===== config.mk =====
export PLATFORM = ihp-sg13g2
export DESIGN_NAME = stack_cpu
export DESIGN_NICKNAME = d
export VERILOG_FILES = /design/src/rtl/stack_cpu_pkg.sv /design/src/rtl/stack_cpu_alu.sv /design/src/rtl/stack_cpu.sv
export SDC_FILE = /design/constraint.sdc
export NUM_CORES = 1
export LEC_CHECK = 0
export BUFFER_PORTS_ARGS = -buffer_cell sg13g2_buf_2
export CAP_MARGIN = 20
export CORE_UTILIZATION = 43
export CTS_CLUSTER_SIZE = 7
export DETAILED_ROUTE_END_ITERATION = 6
export PLACE_DENSITY = 0.71
export SLEW_MARGIN = 20
export SYNTH_ARGS = -nofsm -noshare
export SYNTH_HDL_FRONTEND = slang
export SYNTH_SLANG_ARGS = --single-unit

===== constraint.sdc =====
create_clock -name i_clock -period 3.4 [get_ports i_clock]
set_clock_uncertainty 0.05 [all_clocks]
set_input_delay 0.51 -clock i_clock [delete_from_list [all_inputs] [get_ports i_clock]]
set_output_delay 0.51 -clock i_clock [all_outputs]
set_load 0.02 [all_outputs]

===== src/rtl/stack_cpu_pkg.sv =====
// Shared encodings for the stack CPU: opcodes, ALU sub-ops, jump conditions, FSM states.
// Build option STACK_CPU_TRAP_EN adds the TRAP state for stack overflow/underflow faults.
package stack_cpu_pkg;

    typedef enum logic [1:0] {
        OP_LIT  = 2'b00,
        OP_ALU  = 2'b01,
        OP_JMP  = 2'b10,
        OP_HALT = 2'b11
    } opcode_t;

    // Sub-ops 10..15 are deliberately unassigned and execute as no-ops.
    typedef enum logic [3:0] {
        ALU_ADD  = 4'd0,
        ALU_SUB  = 4'd1,
        ALU_AND  = 4'd2,
        ALU_OR   = 4'd3,
        ALU_XOR  = 4'd4,
        ALU_NOT  = 4'd5,
        ALU_DUP  = 4'd6,
        ALU_DROP = 4'd7,
        ALU_SWAP = 4'd8,
        ALU_ADC  = 4'd9
    } alu_op_t;

    typedef enum logic [2:0] {
        JC_ALWAYS = 3'd0,
        JC_ZERO   = 3'd1,
        JC_NZ     = 3'd2,
        JC_NEG    = 3'd3,
        JC_CARRY  = 3'd4,
        JC_NEVER5 = 3'd5,
        JC_NEVER6 = 3'd6,
        JC_NEVER7 = 3'd7
    } jmp_cond_t;

    typedef enum logic [1:0] {
        ST_FETCH = 2'd0,
        ST_EXEC  = 2'd1,
`ifdef STACK_CPU_TRAP_EN
        ST_HALT  = 2'd2,
        ST_TRAP  = 2'd3
`else
        ST_HALT  = 2'd2
`endif
    } state_t;

endpackage


===== src/rtl/stack_cpu_alu.sv =====
// Combinational ALU: arithmetic/logic on TOS and NOS; carry passes through for non-arithmetic ops.
module stack_cpu_alu
    import stack_cpu_pkg::*;
#(
    parameter int DATA_W = 16
) (
    input  logic [DATA_W-1:0] tos,
    input  logic [DATA_W-1:0] nos,
    input  logic              carry_in,
    input  logic [3:0]        sub_op,
    output logic [DATA_W-1:0] result,
    output logic              carry_out
);

    logic [DATA_W:0] wide;

    always_comb begin
        wide      = '0;
        result    = tos;
        carry_out = carry_in;
        case (sub_op)
            ALU_ADD: begin
                wide      = {1'b0, nos} + {1'b0, tos};
                result    = wide[DATA_W-1:0];
                carry_out = wide[DATA_W];
            end
            // Top bit of the widened difference is the borrow (NOS < TOS).
            ALU_SUB: begin
                wide      = {1'b0, nos} - {1'b0, tos};
                result    = wide[DATA_W-1:0];
                carry_out = wide[DATA_W];
            end
            ALU_ADC: begin
                wide      = {1'b0, nos} + {1'b0, tos} + {{DATA_W{1'b0}}, carry_in};
                result    = wide[DATA_W-1:0];
                carry_out = wide[DATA_W];
            end
            ALU_AND: result = nos & tos;
            ALU_OR:  result = nos | tos;
            ALU_XOR: result = nos ^ tos;
            ALU_NOT: result = ~tos;
            default: ;
        endcase
    end

endmodule


===== src/rtl/stack_cpu.sv =====
// Stack CPU top: fetch/execute FSM, stack storage and program counter.
// Define STACK_CPU_TRAP_EN to trap on stack faults; otherwise the stack pointer wraps silently.
module stack_cpu
    import stack_cpu_pkg::*;
#(
    parameter int DATA_W      = 16,
    parameter int ADDR_W      = 12,
    parameter int STACK_DEPTH = 16
) (
    input  logic                         i_clock,
    input  logic                         i_reset,
    output logic                         o_imem_req,
    output logic [ADDR_W-1:0]            o_imem_addr,
    input  logic                         i_imem_ack,
    input  logic [DATA_W+1:0]            i_imem_data,
    output logic [ADDR_W-1:0]            o_pc,
    output logic [DATA_W-1:0]            o_tos,
    output logic [$clog2(STACK_DEPTH):0] o_depth,
    output logic                         o_carry,
    output logic                         o_halted,
    output logic                         o_trap
);

    localparam int SP_W = $clog2(STACK_DEPTH);
    localparam logic [SP_W:0] DEPTH_FULL = (SP_W+1)'(STACK_DEPTH);

    if (ADDR_W > DATA_W - 3) begin : g_bad_addr_w
        $error("stack_cpu: ADDR_W must not exceed DATA_W-3");
    end
    if ((STACK_DEPTH < 4) || ((STACK_DEPTH & (STACK_DEPTH - 1)) != 0)) begin : g_bad_depth
        $error("stack_cpu: STACK_DEPTH must be a power of two and at least 4");
    end

    state_t              state_reg, state_next;
    logic [ADDR_W-1:0]   pc_reg, pc_next;
    logic [DATA_W+1:0]   instr_reg;
    logic [SP_W-1:0]     sp_reg, sp_next, base_idx, base_hi_idx;
    logic [SP_W:0]       depth_reg, depth_next;
    logic                carry_reg;
    logic                req_en_reg;
    logic [DATA_W-1:0]   stack_mem [STACK_DEPTH];

    logic [1:0]          opcode_sel;
    logic [3:0]          alu_sel;
    logic [2:0]          cond_sel;
    logic [DATA_W-1:0]   tos_val, nos_val, alu_result, push_lo, push_hi;
    logic                alu_carry, taken, upd_carry, commit, fetch_ack;
    logic [1:0]          n_pop, n_push;
    logic signed [SP_W+2:0] depth_calc;

    assign opcode_sel = instr_reg[DATA_W+1:DATA_W];
    assign alu_sel    = instr_reg[3:0];
    assign cond_sel   = instr_reg[DATA_W-1:DATA_W-3];
    assign fetch_ack  = (state_reg == ST_FETCH) && req_en_reg && i_imem_ack;

    // Entries not currently held read as zero so an empty stack never exposes stale data.
    assign tos_val = (depth_reg != '0) ? stack_mem[sp_reg - SP_W'(1)] : '0;
    assign nos_val = (depth_reg > (SP_W+1)'(1)) ? stack_mem[sp_reg - SP_W'(2)] : '0;

    stack_cpu_alu #(.DATA_W(DATA_W)) u_alu (
        .tos       (tos_val),
        .nos       (nos_val),
        .carry_in  (carry_reg),
        .sub_op    (alu_sel),
        .result    (alu_result),
        .carry_out (alu_carry)
    );

    // Every instruction is described as "pop n_pop, then push n_push words (push_lo first)".
    always_comb begin
        n_pop     = 2'd0;
        n_push    = 2'd0;
        push_lo   = tos_val;
        push_hi   = tos_val;
        taken     = 1'b0;
        upd_carry = 1'b0;
        case (opcode_sel)
            OP_LIT: begin
                n_push  = 2'd1;
                push_lo = instr_reg[DATA_W-1:0];
            end
            OP_ALU: begin
                case (alu_sel)
                    ALU_ADD, ALU_SUB, ALU_ADC: begin
                        n_pop = 2'd2; n_push = 2'd1; push_lo = alu_result; upd_carry = 1'b1;
                    end
                    ALU_AND, ALU_OR, ALU_XOR: begin
                        n_pop = 2'd2; n_push = 2'd1; push_lo = alu_result;
                    end
                    ALU_NOT:  begin n_pop = 2'd1; n_push = 2'd1; push_lo = alu_result; end
                    ALU_DUP:  begin n_pop = 2'd1; n_push = 2'd2; end
                    ALU_DROP: n_pop = 2'd1;
                    ALU_SWAP: begin
                        n_pop = 2'd2; n_push = 2'd2; push_lo = tos_val; push_hi = nos_val;
                    end
                    default: ;
                endcase
            end
            OP_JMP: begin
                case (cond_sel)
                    JC_ALWAYS: taken = 1'b1;
                    JC_ZERO:   begin n_pop = 2'd1; taken = (tos_val == '0); end
                    JC_NZ:     begin n_pop = 2'd1; taken = (tos_val != '0); end
                    JC_NEG:    begin n_pop = 2'd1; taken = tos_val[DATA_W-1]; end
                    JC_CARRY:  taken = carry_reg;
                    default:   ;
                endcase
            end
            default: ;
        endcase
    end

    assign base_idx    = sp_reg - SP_W'(n_pop);
    assign base_hi_idx = base_idx + SP_W'(1);
    assign sp_next     = base_idx + SP_W'(n_push);

    always_comb begin
        depth_calc = $signed({2'b00, depth_reg})
                   - $signed({{(SP_W+1){1'b0}}, n_pop})
                   + $signed({{(SP_W+1){1'b0}}, n_push});
        if (depth_calc < 0)
            depth_next = '0;
        else if (depth_calc > $signed({2'b00, DEPTH_FULL}))
            depth_next = DEPTH_FULL;
        else
            depth_next = depth_calc[SP_W:0];
    end

`ifdef STACK_CPU_TRAP_EN
    logic underflow, overflow, fault;
    assign underflow = ({{(SP_W-1){1'b0}}, n_pop} > depth_reg);
    assign overflow  = (n_push > n_pop) && (depth_reg == DEPTH_FULL);
    assign fault     = underflow || overflow;
`endif

    always_comb begin
        state_next = state_reg;
        pc_next    = pc_reg;
        commit     = 1'b0;
        case (state_reg)
            ST_FETCH: if (fetch_ack) state_next = ST_EXEC;
            ST_EXEC: begin
`ifdef STACK_CPU_TRAP_EN
                if (fault)
                    state_next = ST_TRAP;
                else
`endif
                if (opcode_sel == OP_HALT) begin
                    state_next = ST_HALT;
                end else begin
                    commit     = 1'b1;
                    pc_next    = taken ? instr_reg[ADDR_W-1:0] : pc_reg + ADDR_W'(1);
                    state_next = ST_FETCH;
                end
            end
            default: ;
        endcase
    end

    // req_en_reg keeps the request low for the cycle following reset and masks stale acks.
    always_ff @(posedge i_clock) begin
        if (i_reset) begin
            state_reg  <= ST_FETCH;
            pc_reg     <= '0;
            sp_reg     <= '0;
            depth_reg  <= '0;
            carry_reg  <= 1'b0;
            req_en_reg <= 1'b0;
        end else begin
            state_reg  <= state_next;
            pc_reg     <= pc_next;
            req_en_reg <= 1'b1;
            if (commit) begin
                sp_reg    <= sp_next;
                depth_reg <= depth_next;
                if (upd_carry) carry_reg <= alu_carry;
            end
        end
    end

    always_ff @(posedge i_clock) begin
        if (!i_reset && fetch_ack) instr_reg <= i_imem_data;
        if (!i_reset && commit) begin
            if (n_push != 2'd0) stack_mem[base_idx]    <= push_lo;
            if (n_push == 2'd2) stack_mem[base_hi_idx] <= push_hi;
        end
    end

    assign o_imem_req  = (state_reg == ST_FETCH) && req_en_reg;
    assign o_imem_addr = pc_reg;
    assign o_pc        = pc_reg;
    assign o_tos       = tos_val;
    assign o_depth     = depth_reg;
    assign o_carry     = carry_reg;
    assign o_halted    = (state_reg == ST_HALT);
`ifdef STACK_CPU_TRAP_EN
    assign o_trap      = (state_reg == ST_TRAP);
`else
    assign o_trap      = 1'b0;
`endif

endmodule


==> impl_results.md, run 1 <==
- Initial antenna violation count: 0
- Post-DP HPWL: 96.7 mm
- Netlist cell types: 43
- Critical path fanouts, max: 8
- Largest net degree at the start of global routing: 9
- Largest family of logic cells by synthesized area: compound AO/OA/AOI/OAI gates
- ANT cells: 0
- DIE HEIGHT: 344 µm
- 1st-pass router iterations: 5
- PortBufs: 68
- Max incr delay on CP: 240 ps
- Hold Crit Depth: 1
- R2r endpoint: stack_mem[13][15]
- WL Metal2: 53.0 mm
- Compound-Gate Fraction of Synth Area: 0.231
- Post-synthesis sequential area ratio: 0.357
- Crit path to: stack_mem[13][15]
- Final WS setup: -242 ps
- Setup crit end kind: flip-flop
- Mux cell area share after synthesis: 0.126
- CTS tree: done
- First-pass GRT wire length: 175 mm
- Worst-Skew Late Latency: 280 ps
- Worst Path Arrival: 3730 ps
- Tot GR Track Use: 0.128
- Critical Path Most Common Cell: buf_8
- Critical Path Slowest Stage Cell: a221oi_1
- Peak VDD IR: 0.00517 V
- Share of layout cells above drive strength 1: 0.121
- Iter 0 DRT Violations: approximately 2600
- Violations in the final reports: setup timing
- Core ar.: around 94000 µm²
- Sink Count: 299
- Max-fanout violation count: 0
- Nets: 3417
- Initial cell density of the core: 0.435
- P_leak: 3150 nW
- Area grow syn2layout: 19.1%
- Slew @ Worst Pin: 773 ps
- Die Wd: 344 µm
- XOR/XNOR Fraction of Synth Area: 0.0233
- Total Power: 11.2 mW
- Worst r2r src: sp_reg[2]
- Clock root buffer master: buf_16
- Final min period: 3640 ps
- DRC viols: 0
- CP Launch Type: flip-flop
- Yosys top cell by area: dfrbpq_1
- CTS max path bufs: 3
- Mapped Avg Cell Area: around 15 µm²
- Vias: 24500
- WL Metal3: roughly 54 mm
- Worst Reg-to-Reg Cells: 26
- Worst R2R Setup Slack: -240 ps
- Post-Syn Instances: approximately 2700
- Worst Hold Class: flip-flop to flip-flop
- Run status: complete, but fails checks
- TritonCTS Buffers: 52
- # Taps: 0
- Final ANT Viol Nets: 0
- CTS clock-pin slew for the worst setup and hold paths: 30 ps
- Global route total overflow: 0
- Ys Warns: 1
- Crit Path Category: flip-flop to flip-flop
- IO Pins: 70
- Final period util: 1.07
- Setup violators final: 82
- Pwr Density: 229 nW/µm²
- Simple-gate share of the synthesized area: 0.149
- GP Congestion: 0.637
- Number of vias per cell: 7.22
- Req. time, crit path: 3490 ps
- Synth Cell Area: 41100 µm²
- Die area: around 120000 µm²
- RSZ-0062 raised after global routing: yes
- Seq cells post-synth: around 300
- Routed wire length: 122 mm
- FMAX: 275 MHz
- Final core occ: 0.518
- Wire length per cell: 35.8 µm
- FP Rows: 81
- Vias in the first global route: 22700
- Max FFs per register: about 260
- Max-Cap Viols: 0
- Max Slew Vio Count: 0
- Metal4 WL: ~13 mm
- CTS H-tree lvls: 3
- Final Hold Fails: 0
- Worst setup path startpoint: sp_reg[2]
- Area contributors post-synth: dfrbpq_1 36%, o21ai_1 9.5%, a22oi_1 8.0%
- Area share of the largest cell type after synthesis: 0.357
- Setup TNS: -9500 ps
- Slew Limit Headroom: 0.692
Yosys cell counts, drive strengths merged:
cell type and n:
nor2 166, and4 5, or4 7, dfrbpq 299
mux2 135, tielo 1, or2 32, nor4 16
and3 7, nor2b 44, nand2b 65, a21o 31
inv 66, nand2 167, dlygate4sd2 4, xnor2 52
a221oi 49, o21ai 432, and2 41, tiehi 1
buf 387, nor3 66, a22oi 304, nand4 20
xor2 14, nand3 41, or3 11, a21oi 130
mux4 72, nand3b 13
layout by cell type (no fill, tap or decap), drive strengths merged:
cell type,netlist,routed
a221oi,49,49
tielo,1,1
nor3,66,66
and4,5,5
or3,11,11
a21o,31,31
and2,41,41
o21ai,432,432
mux4,72,72
nor2,166,166
tiehi,1,299
nand2b,65,65
or4,7,7
and3,7,7
nand4,20,20
buf,387,814
dfrbpq,299,299
nand3,41,41
nor4,16,16
mux2,135,135
inv,66,67
a22oi,304,304
nor2b,44,44
or2,32,32
nand3b,13,13
a21oi,130,130
nand2,167,167
xnor2,52,52
xor2,14,14
critical path: cells and delay by family, from the launching register on:
family | cells | cell delay (ps)
and+or+nand+nor | 8 | 1060
AOI/OAI and AO/OA | 5 | 670
muxes | 2 | 390
DFF | 1 | 190
buffers and inverters | 9 | 870
xor gates and xnor gates | 2 | 260
report_power, final:
| group | switching (mW) | internal (mW) |
|---|---|---|
| Combinational | 1.21 | 0.954 |
| Sequential | 0.207 | 5.17 |
| Clock | 1.20 | 2.44 |
metal layers:
| layer | part of all wire | track usage | vias up |
|---|---|---|---|
| Metal1 | - | - | 11100 |
| Metal2 | 0.44 | 0.300 | 11500 |
| Metal3 | 0.45 | 0.208 | 1882 |
| Metal4 | 0.11 | 0.0127 | 80 |
| Metal5 | 0.0071 | 0.00119 | - |
cell type report:
cell class / count / area, µm²
Timing Repair Buffer: 757 / 7050
Inverter: 66 / 385
Fill cell: 5314 / 45600
Clock buffer: 57 / 2590
Tie cell: 300 / 2180
Multi-Input combinational cell: 1920 / 22100
Sequential cell: 299 / 14700
Clock inverter: 1 / 7.26
kinds of logic after synthesis:
family,count (synthesis)
AO/OA/AOI/OAI,946
XOR/XNOR,66
buffers and inverters,457
flip-flops,299
multiplexers,207
other,2
AND/OR/NAND/NOR,701
per-stage QoR:
stage / worst slack [ps] / hold slack (ps) / cell area (µm²) / instances
after detailed placement: -385 / 263 / 44600 / 3228
after global routing: -365 / 284 / 48900 / 3400
final: -242 / 273 / 48900 / 3400
after floorplan: 212 / 222 / 43200 / 2976
after CTS: -1.06 / 272 / 47900 / 3340
after global placement: -251 / 250 / 44600 / 3228
worst min-delay path by stage:
| stage | start | slack (ps) | to |
|---|---|---|---|
| 2_1_floorplan | stack_mem[9][13] | 220 | stack_mem[9][13] |
| 3_3_place_gp | state_reg[1] | 250 | state_reg[0] |
| 3_5_place_dp | instr_reg[12] | 260 | instr_reg[12] |
| 4_1_cts | stack_mem[13][11] | 270 | stack_mem[13][11] |
| 5_1_grt | instr_reg[12] | 280 | instr_reg[12] |
| 6_report | instr_reg[12] | 270 | instr_reg[12] |
timing repair:
action	4_1_cts	5_1_grt
setup endpoints to repair	159	267
hold buffers	0	0
pin swaps	34	82
gates resized for setup	53	119
gates cloned	0	0
setup buffers	55	64
Power figures use the tool's default switching activity.
==> run 2: changes to the inputs <==
Settings changed: CTS_BUF_LIST set to sg13g2_buf_8.
==> run 2 against run 1 <==
The run still ends with setup timing unresolved. Die area unchanged. Combinational power up 2%. Cell count up 0.82%. Sequential power about the same. Via count up 0.90%. Critical path depth up 3. Register-to-register slack better by 100 ps. Sequential share of layout area up 0.42 points. Count of clock-buffer cells in the layout unchanged. Critical path type unchanged.
==> impl_results.md, run 2 (synthesis gave the netlist of run 1 again) <==
- Max FFs per register: 256 (unchanged)
- Clock share of power: 0.230 (was 0.326)
- Critical Path Slowest Stage Cell: dfrbpq_2 (was a221oi_1)
- FMAX: 282 MHz (was 275 MHz)
- Run status: complete, but fails checks (unchanged)
- Area grow syn2layout: 17.6% (was 19.1%)
- Worst-Skew Late Latency: 330 ps (was 280 ps)
- ANT cells: 0 (unchanged)
- Total Power: 9.83 mW (was 11.2 mW)
- Sink Count: 299 (unchanged)
- P_leak: 3160 nW (was 3150 nW)
- IO Pins: 70 (unchanged)
- Commonest non-fill, non-tap cell in the layout: buf_1 (unchanged)
- Post-CTS Hold Buffers: 0 (unchanged)
- DRC viols: 0 (unchanged)
- Wire length per cell: 35.4 µm (was 35.8 µm)
- PortBufs: 68 (unchanged)
- Die area: 118000 µm² (unchanged)
- Worst R2R Setup Slack: -140 ps (was -240 ps)
- Clock root buffer master: buf_8 (was buf_16)
- Max Slew Vio Count: 0 (unchanged)
- Routed wire length: 121 mm (was 122 mm)
- Final period util: 1.04 (was 1.07)
- Max-Cap Viols: 0 (unchanged)
- Hold_ws: 273 ps (about the same)
- CTS H-tree lvls: 3 (unchanged)
- Pwr Density: 204 nW/µm² (was 229 nW/µm²)
- FP Rows: 81 (unchanged)
- # Taps: 0 (unchanged)
- Core ar.: 94500 µm² (unchanged)
- Post-DP HPWL: 96.7 mm (unchanged)
- Filler cells: 5373 (was 5314)
- GP Congestion: 0.637 (unchanged)
- Combinational Power Share: 0.225 (was 0.194)
- Final min period: 3540 ps (was 3640 ps)
- Peak VDD IR: 0.00516 V (was 0.00517 V)
- Max incr delay on CP: 200 ps (was 240 ps)
- Crit Path Category: flip-flop to flip-flop (unchanged)
- CTS clock-pin slew for the worst setup and hold paths: 30 ps (about the same)
- CP Launch Type: flip-flop (unchanged)
- Vias: 24800 (was 24500)
- Setup crit end kind: flip-flop (unchanged)
- Share of layout cells above drive strength 1: 0.129 (was 0.121)
- CTS max path bufs: 3 (unchanged)
- CP delay by family, top: buffers and inverters (was simple AND/OR/NAND/NOR gates)
- RSZ-0062 raised after global routing: yes (unchanged)
- Buffers & Inverters on Critical Path: 12 (was 9)
- Initial antenna violation count: 0 (unchanged)
- Switching share of total power: 0.248 (was 0.235)
- Final Hold Fails: 0 (unchanged)
- Multi-input logic area: 22100 µm² (about the same)
- Number of vias per cell: 7.22 (about the same)
- 1st-pass router iterations: 7 (was 5)
- CTS tree: done (unchanged)
- TritonCTS Buffers: 53 (was 52)
- Most frequent cells in the layout: 505 x buf_1, 432 x o21ai_1, 304 x a22oi_1, 299 x tiehi, 292 x dfrbpq_1 (was 495 x buf_1, 432 x o21ai_1, 304 x a22oi_1, 299 x tiehi, 296 x dfrbpq_1)
- Req. time, crit path: 3540 ps (was 3490 ps)
- Critical path fanouts, max: 8 (unchanged)
- Initial cell density of the core: 0.435 (unchanged)
- Tot GR Track Use: 0.128 (about the same)
- Violations in the final reports: setup timing (unchanged)
- Critical Path Most Common Cell: buf_1 (was buf_8)
- Sequential power share: 0.545 (was 0.480)
- Int Pwr: 7.39 mW (was 8.55 mW)
- Final ANT Viol Nets: 0 (unchanged)
- Worst Path Arrival: 3680 ps (was 3730 ps)
- Psw: 2.44 mW (was 2.62 mW)
- Slew Limit Headroom: 0.689 (was 0.692)
- Max-fanout violation count: 0 (unchanged)
- Slew @ Worst Pin: 780 ps (was 773 ps)
- Pre-CTS setup slack: -385 ps (unchanged)
- Iter 0 DRT Violations: 2508 (was 2626)
- Worst Hold Class: flip-flop to flip-flop (unchanged)
- Final WS setup: -142 ps (was -242 ps)
- First-pass GRT wire length: 174 mm (was 175 mm)
- Register area: 14700 µm² (about the same)
- Vias in the first global route: 22600 (was 22700)
- DIE HEIGHT: 344 µm (unchanged)
- Setup violators final: 49 (was 82)
- Largest net degree at the start of global routing: 9 (unchanged)
- Global route total overflow: 0 (unchanged)
- Die Wd: 344 µm (unchanged)
- Nets: 3443 (was 3417)
## run 2: cell types whose count changed in the layout (fill, tap and decap cells not counted), sizes merged
cell,change
buf,+25
inv,+3
## run 2: power by group through the flow
stage,clock network [mW],logic [mW],registers (mW)
2_1_floorplan,0,1.42,5.29
3_3_place_gp,0,1.90,5.39
3_5_place_dp,0,1.94,5.40
4_1_cts,2.22,1.97,5.35
5_1_grt,2.37,2.35,5.38
6_report,2.26,2.21,5.36
## run 2: worst paths after layout
kind,startpoint,endpoint,cells after the start
worst min-delay path,instr_reg[12],instr_reg[12],1
worst min register to register,instr_reg[12],instr_reg[12],1
worst max-delay path,sp_reg[1],stack_mem[13][15],29
worst max register to register,sp_reg[1],stack_mem[13][15],29
## run 2: timing repair
item	CTS	global route
endpoints found under the setup margin	162	267
pin swaps	32	130
resized for setup	50	169
hold endpoints to repair	0	0
setup buffers	44	108
cloned	0	0
## run 2: worst reg2reg max path, delay by kind of cell, from the launching register on
family,cells,stage delay (ps)
DFF,1,200
AOI/OAI and AO/OA,8,810
xor gates and xnor gates,2,240
and+or+nand+nor,7,840
buffers and inverters,12,1290
## run 2: area by class of cell
type                            count  area share
Sequential cell                   299       0.304
Clock buffer                       57      0.0278
Clock inverter                      4    0.000601
Tie cell                          300      0.0451
Multi-Input combinational cell   1920       0.458
Inverter                           66     0.00797
Timing Repair Buffer              782       0.157
## run 2: layer usage
metal | wire (µm) | track usage | vias up
Metal5 | 881 | 0.00105 | -
Metal4 | 13500 | 0.0123 | 95
Metal1 | - | - | 11200
Metal3 | 54600 | 0.208 | 1933
Metal2 | 52400 | 0.298 | 11600
## run 2: per-stage QoR
step	std cells	TNS (ps)	instance area, µm²	util
3_3_place_gp	3228	-11160	44600	0.472
3_5_place_dp	3228	-25090	44600	0.472
2_1_floorplan	2976	0	43200	-
5_1_grt	3428	-23210	48300	0.511
4_1_cts	3333	0	46600	0.493
6_report	3428	-4680	48300	0.511
==> run 3: changes to the inputs <==
Settings changed: CORE_ASPECT_RATIO set to 0.5, SETUP_SLACK_MARGIN set to 0.15.
==> run 3 against run 2 <==
The run still ends with setup timing unresolved. Sequential share of layout area fell by 1.1 points. Combinational power rose by 12%. Die area rose by 1.1%. Hold slack got worse by 19 ps. Flip-flop and latch count did not move. Critical endpoint is now stack_mem[8][15]. Largest power group unchanged.
==> impl_results.md, run 3 (synthesis gave the netlist of run 1 again) <==
- FMAX: 265 MHz (was 282 MHz)
- Initial cell density of the core: 0.437 (was 0.435)
- Max Slew Vio Count: 0 (unchanged)
- Die Wd: 472 µm (was 344 µm)
- Register area: 14700 µm² (about the same)
- Crit Path Category: flip-flop to flip-flop (unchanged)
- CP Launch Type: flip-flop (unchanged)
- PortBufs: 68 (unchanged)
- Share of layout cells above drive strength 1: 0.141 (was 0.129)
- # Taps: 0 (unchanged)
- Final min period: 3780 ps (was 3540 ps)
- Max-Cap Viols: 0 (unchanged)
- Buffers & Inverters on Critical Path: 12 (unchanged)
- First-pass GRT wire length: 188 mm (was 174 mm)
- Iter 0 DRT Violations: 2781 (was 2508)
- IO Pins: 70 (unchanged)
- Number of vias per cell: 7.19 (was 7.22)
- Max FFs per register: 256 (unchanged)
- Vias in the first global route: 23600 (was 22600)
- RSZ-0062 raised after global routing: yes (unchanged)
- Critical Path Most Common Cell: buf_1 (unchanged)
- Vias: 25700 (was 24800)
- Run status: complete, but fails checks (unchanged)
- Sink Count: 299 (unchanged)
- Core ar.: 94000 µm² (was 94500 µm²)
- Worst Path Arrival: 3920 ps (was 3680 ps)
- Max-fanout violation count: 0 (unchanged)
- Max incr delay on CP: 270 ps (was 200 ps)
- Final core occ: 0.533 (was 0.511)
- Violations in the final reports: setup timing (unchanged)
- Final WS setup: -379 ps (was -142 ps)
- Worst setup path startpoint: sp_reg[0] (was sp_reg[1])
- Die area: 120000 µm² (was 118000 µm²)
- Critical path fanouts, max: 8 (unchanged)
- Final period util: 1.11 (was 1.04)
- Hold_ws: 254 ps (was 273 ps)
- Slew @ Worst Pin: 708 ps (was 780 ps)
- CTS tree: done (unchanged)
- DRC viols: 0 (unchanged)
- GP Congestion: 0.592 (was 0.637)
- Worst Hold Class: flip-flop to flip-flop (unchanged)
- Area grow syn2layout: 22.1% (was 17.6%)
- Grt Metal2 use: 0.300 (was 0.298)
- Multi-input logic area: 22100 µm² (about the same)
- GR Util Metal4: 0.0200 (was 0.0123)
- Nets: 3586 (was 3443)
- Commonest non-fill, non-tap cell in the layout: buf_1 (unchanged)
- FP Rows: 57 (was 81)
- Pwr Density: 201 nW/µm² (was 204 nW/µm²)
- Post-DP HPWL: 102 mm (was 96.7 mm)
- CTS max path bufs: 3 (unchanged)
- Filler cells: 5163 (was 5373)
- Clock root buffer master: buf_8 (unchanged)
- Min-delay src: state_reg[1] (was instr_reg[12])
- Req. time, crit path: 3540 ps (about the same)
- Setup crit end kind: flip-flop (unchanged)
- CTS H-tree lvls: 3 (unchanged)
- Wire length per cell: 37.3 µm (was 35.4 µm)
- TritonCTS Buffers: 52 (was 53)
- Setup violators final: 157 (was 49)
- 1st-pass router iterations: 5 (was 7)
- CP delay by family, top: buffers and inverters (unchanged)
- P_leak: 3070 nW (was 3160 nW)
- Final Hold Fails: 0 (unchanged)
- GRT busiest layer: Metal2 (unchanged)
- Most frequent cells in the layout: 590 x buf_1, 432 x o21ai_1, 304 x a22oi_1, 299 x tiehi, 296 x dfrbpq_1 (was 505 x buf_1, 432 x o21ai_1, 304 x a22oi_1, 299 x tiehi, 292 x dfrbpq_1)
- Global route total overflow: 0 (unchanged)
- Final ANT Viol Nets: 0 (unchanged)
- Routed wire length: 133 mm (was 121 mm)
- Metal3 GRT Util: 0.227 (was 0.208)
- Setup TNS: -32910 ps (was -4680 ps)
- ANT cells: 0 (unchanged)
- CTS clock-pin slew for the worst setup and hold paths: 30 ps (about the same)
- Pre-CTS setup slack: -438 ps (was -385 ps)
- Tot GR Track Use: 0.137 (was 0.128)
- Total Power: 10.1 mW (was 9.83 mW)
- Worst-Skew Late Latency: 320 ps (was 330 ps)
- Largest net degree at the start of global routing: 9 (unchanged)
- Slew Limit Headroom: 0.718 (was 0.689)
- Initial antenna violation count: 0 (unchanged)
- Worst r2r src: sp_reg[0] (was sp_reg[1])
- Critical Path Slowest Stage Cell: a22oi_1 (was dfrbpq_2)
- Peak VDD IR: 0.00748 V (was 0.00516 V)
- DIE HEIGHT: 254 µm (was 344 µm)
-- run 3: routing by layer --
metal	up-vias	wire, µm
Metal1	11500	-
Metal4	129	15700
Metal5	-	3080
Metal3	2034	59800
Metal2	12000	54600
-- run 3: path summary, 6_finish.rpt --
| kind | slack (ps) | end | cells after the start |
|---|---|---|---|
| worst max-delay path | -380 | stack_mem[8][15] | 29 |
| worst min-delay path | 250 | state_reg[0] | 2 |
| worst min register to register | 250 | state_reg[0] | 2 |
| worst max register to register | -380 | stack_mem[8][15] | 29 |
-- run 3: what timing repair did --
item                                    4_1_cts  5_1_grt
pin swaps                                    93      106
gates resized for setup                     120      142
hold buffers                                  0        0
setup buffers                               127       59
endpoints found under the setup margin      220      269
-- run 3: worst reg2reg max path, delay by kind of cell (launching register included) --
family                    cells  stage delay (ps)
buffers and inverters        12             1200
AOI/OAI and AO/OA             8             1160
and+or+nand+nor               8              930
xor gates and xnor gates      1              110
DFF                           1              210
-- run 3: cell type report --
cell class,count,share of cell area
multi-input combinational,1920,0.442
clock buffer,57,0.0268
sequential,299,0.292
tie,300,0.0434
timing repair buffer,926,0.188
clock inverter,2,0.000217
inverter,66,0.00767
-- run 3: metrics by stage --
stage,instances,instance area (µm²)
6_report,3570,50200
5_1_grt,3570,50200
4_1_cts,3511,48800
3_5_place_dp,3325,45700
3_3_place_gp,3324,45700
2_1_floorplan,2976,43200
-- run 3: power breakdown --
group	switching (mW)	total (mW)	internal, mW
clock	1.03	2.27	1.23
combinational	1.28	2.47	1.19
sequential	0.183	5.34	5.15
total	2.49	10.1	7.58
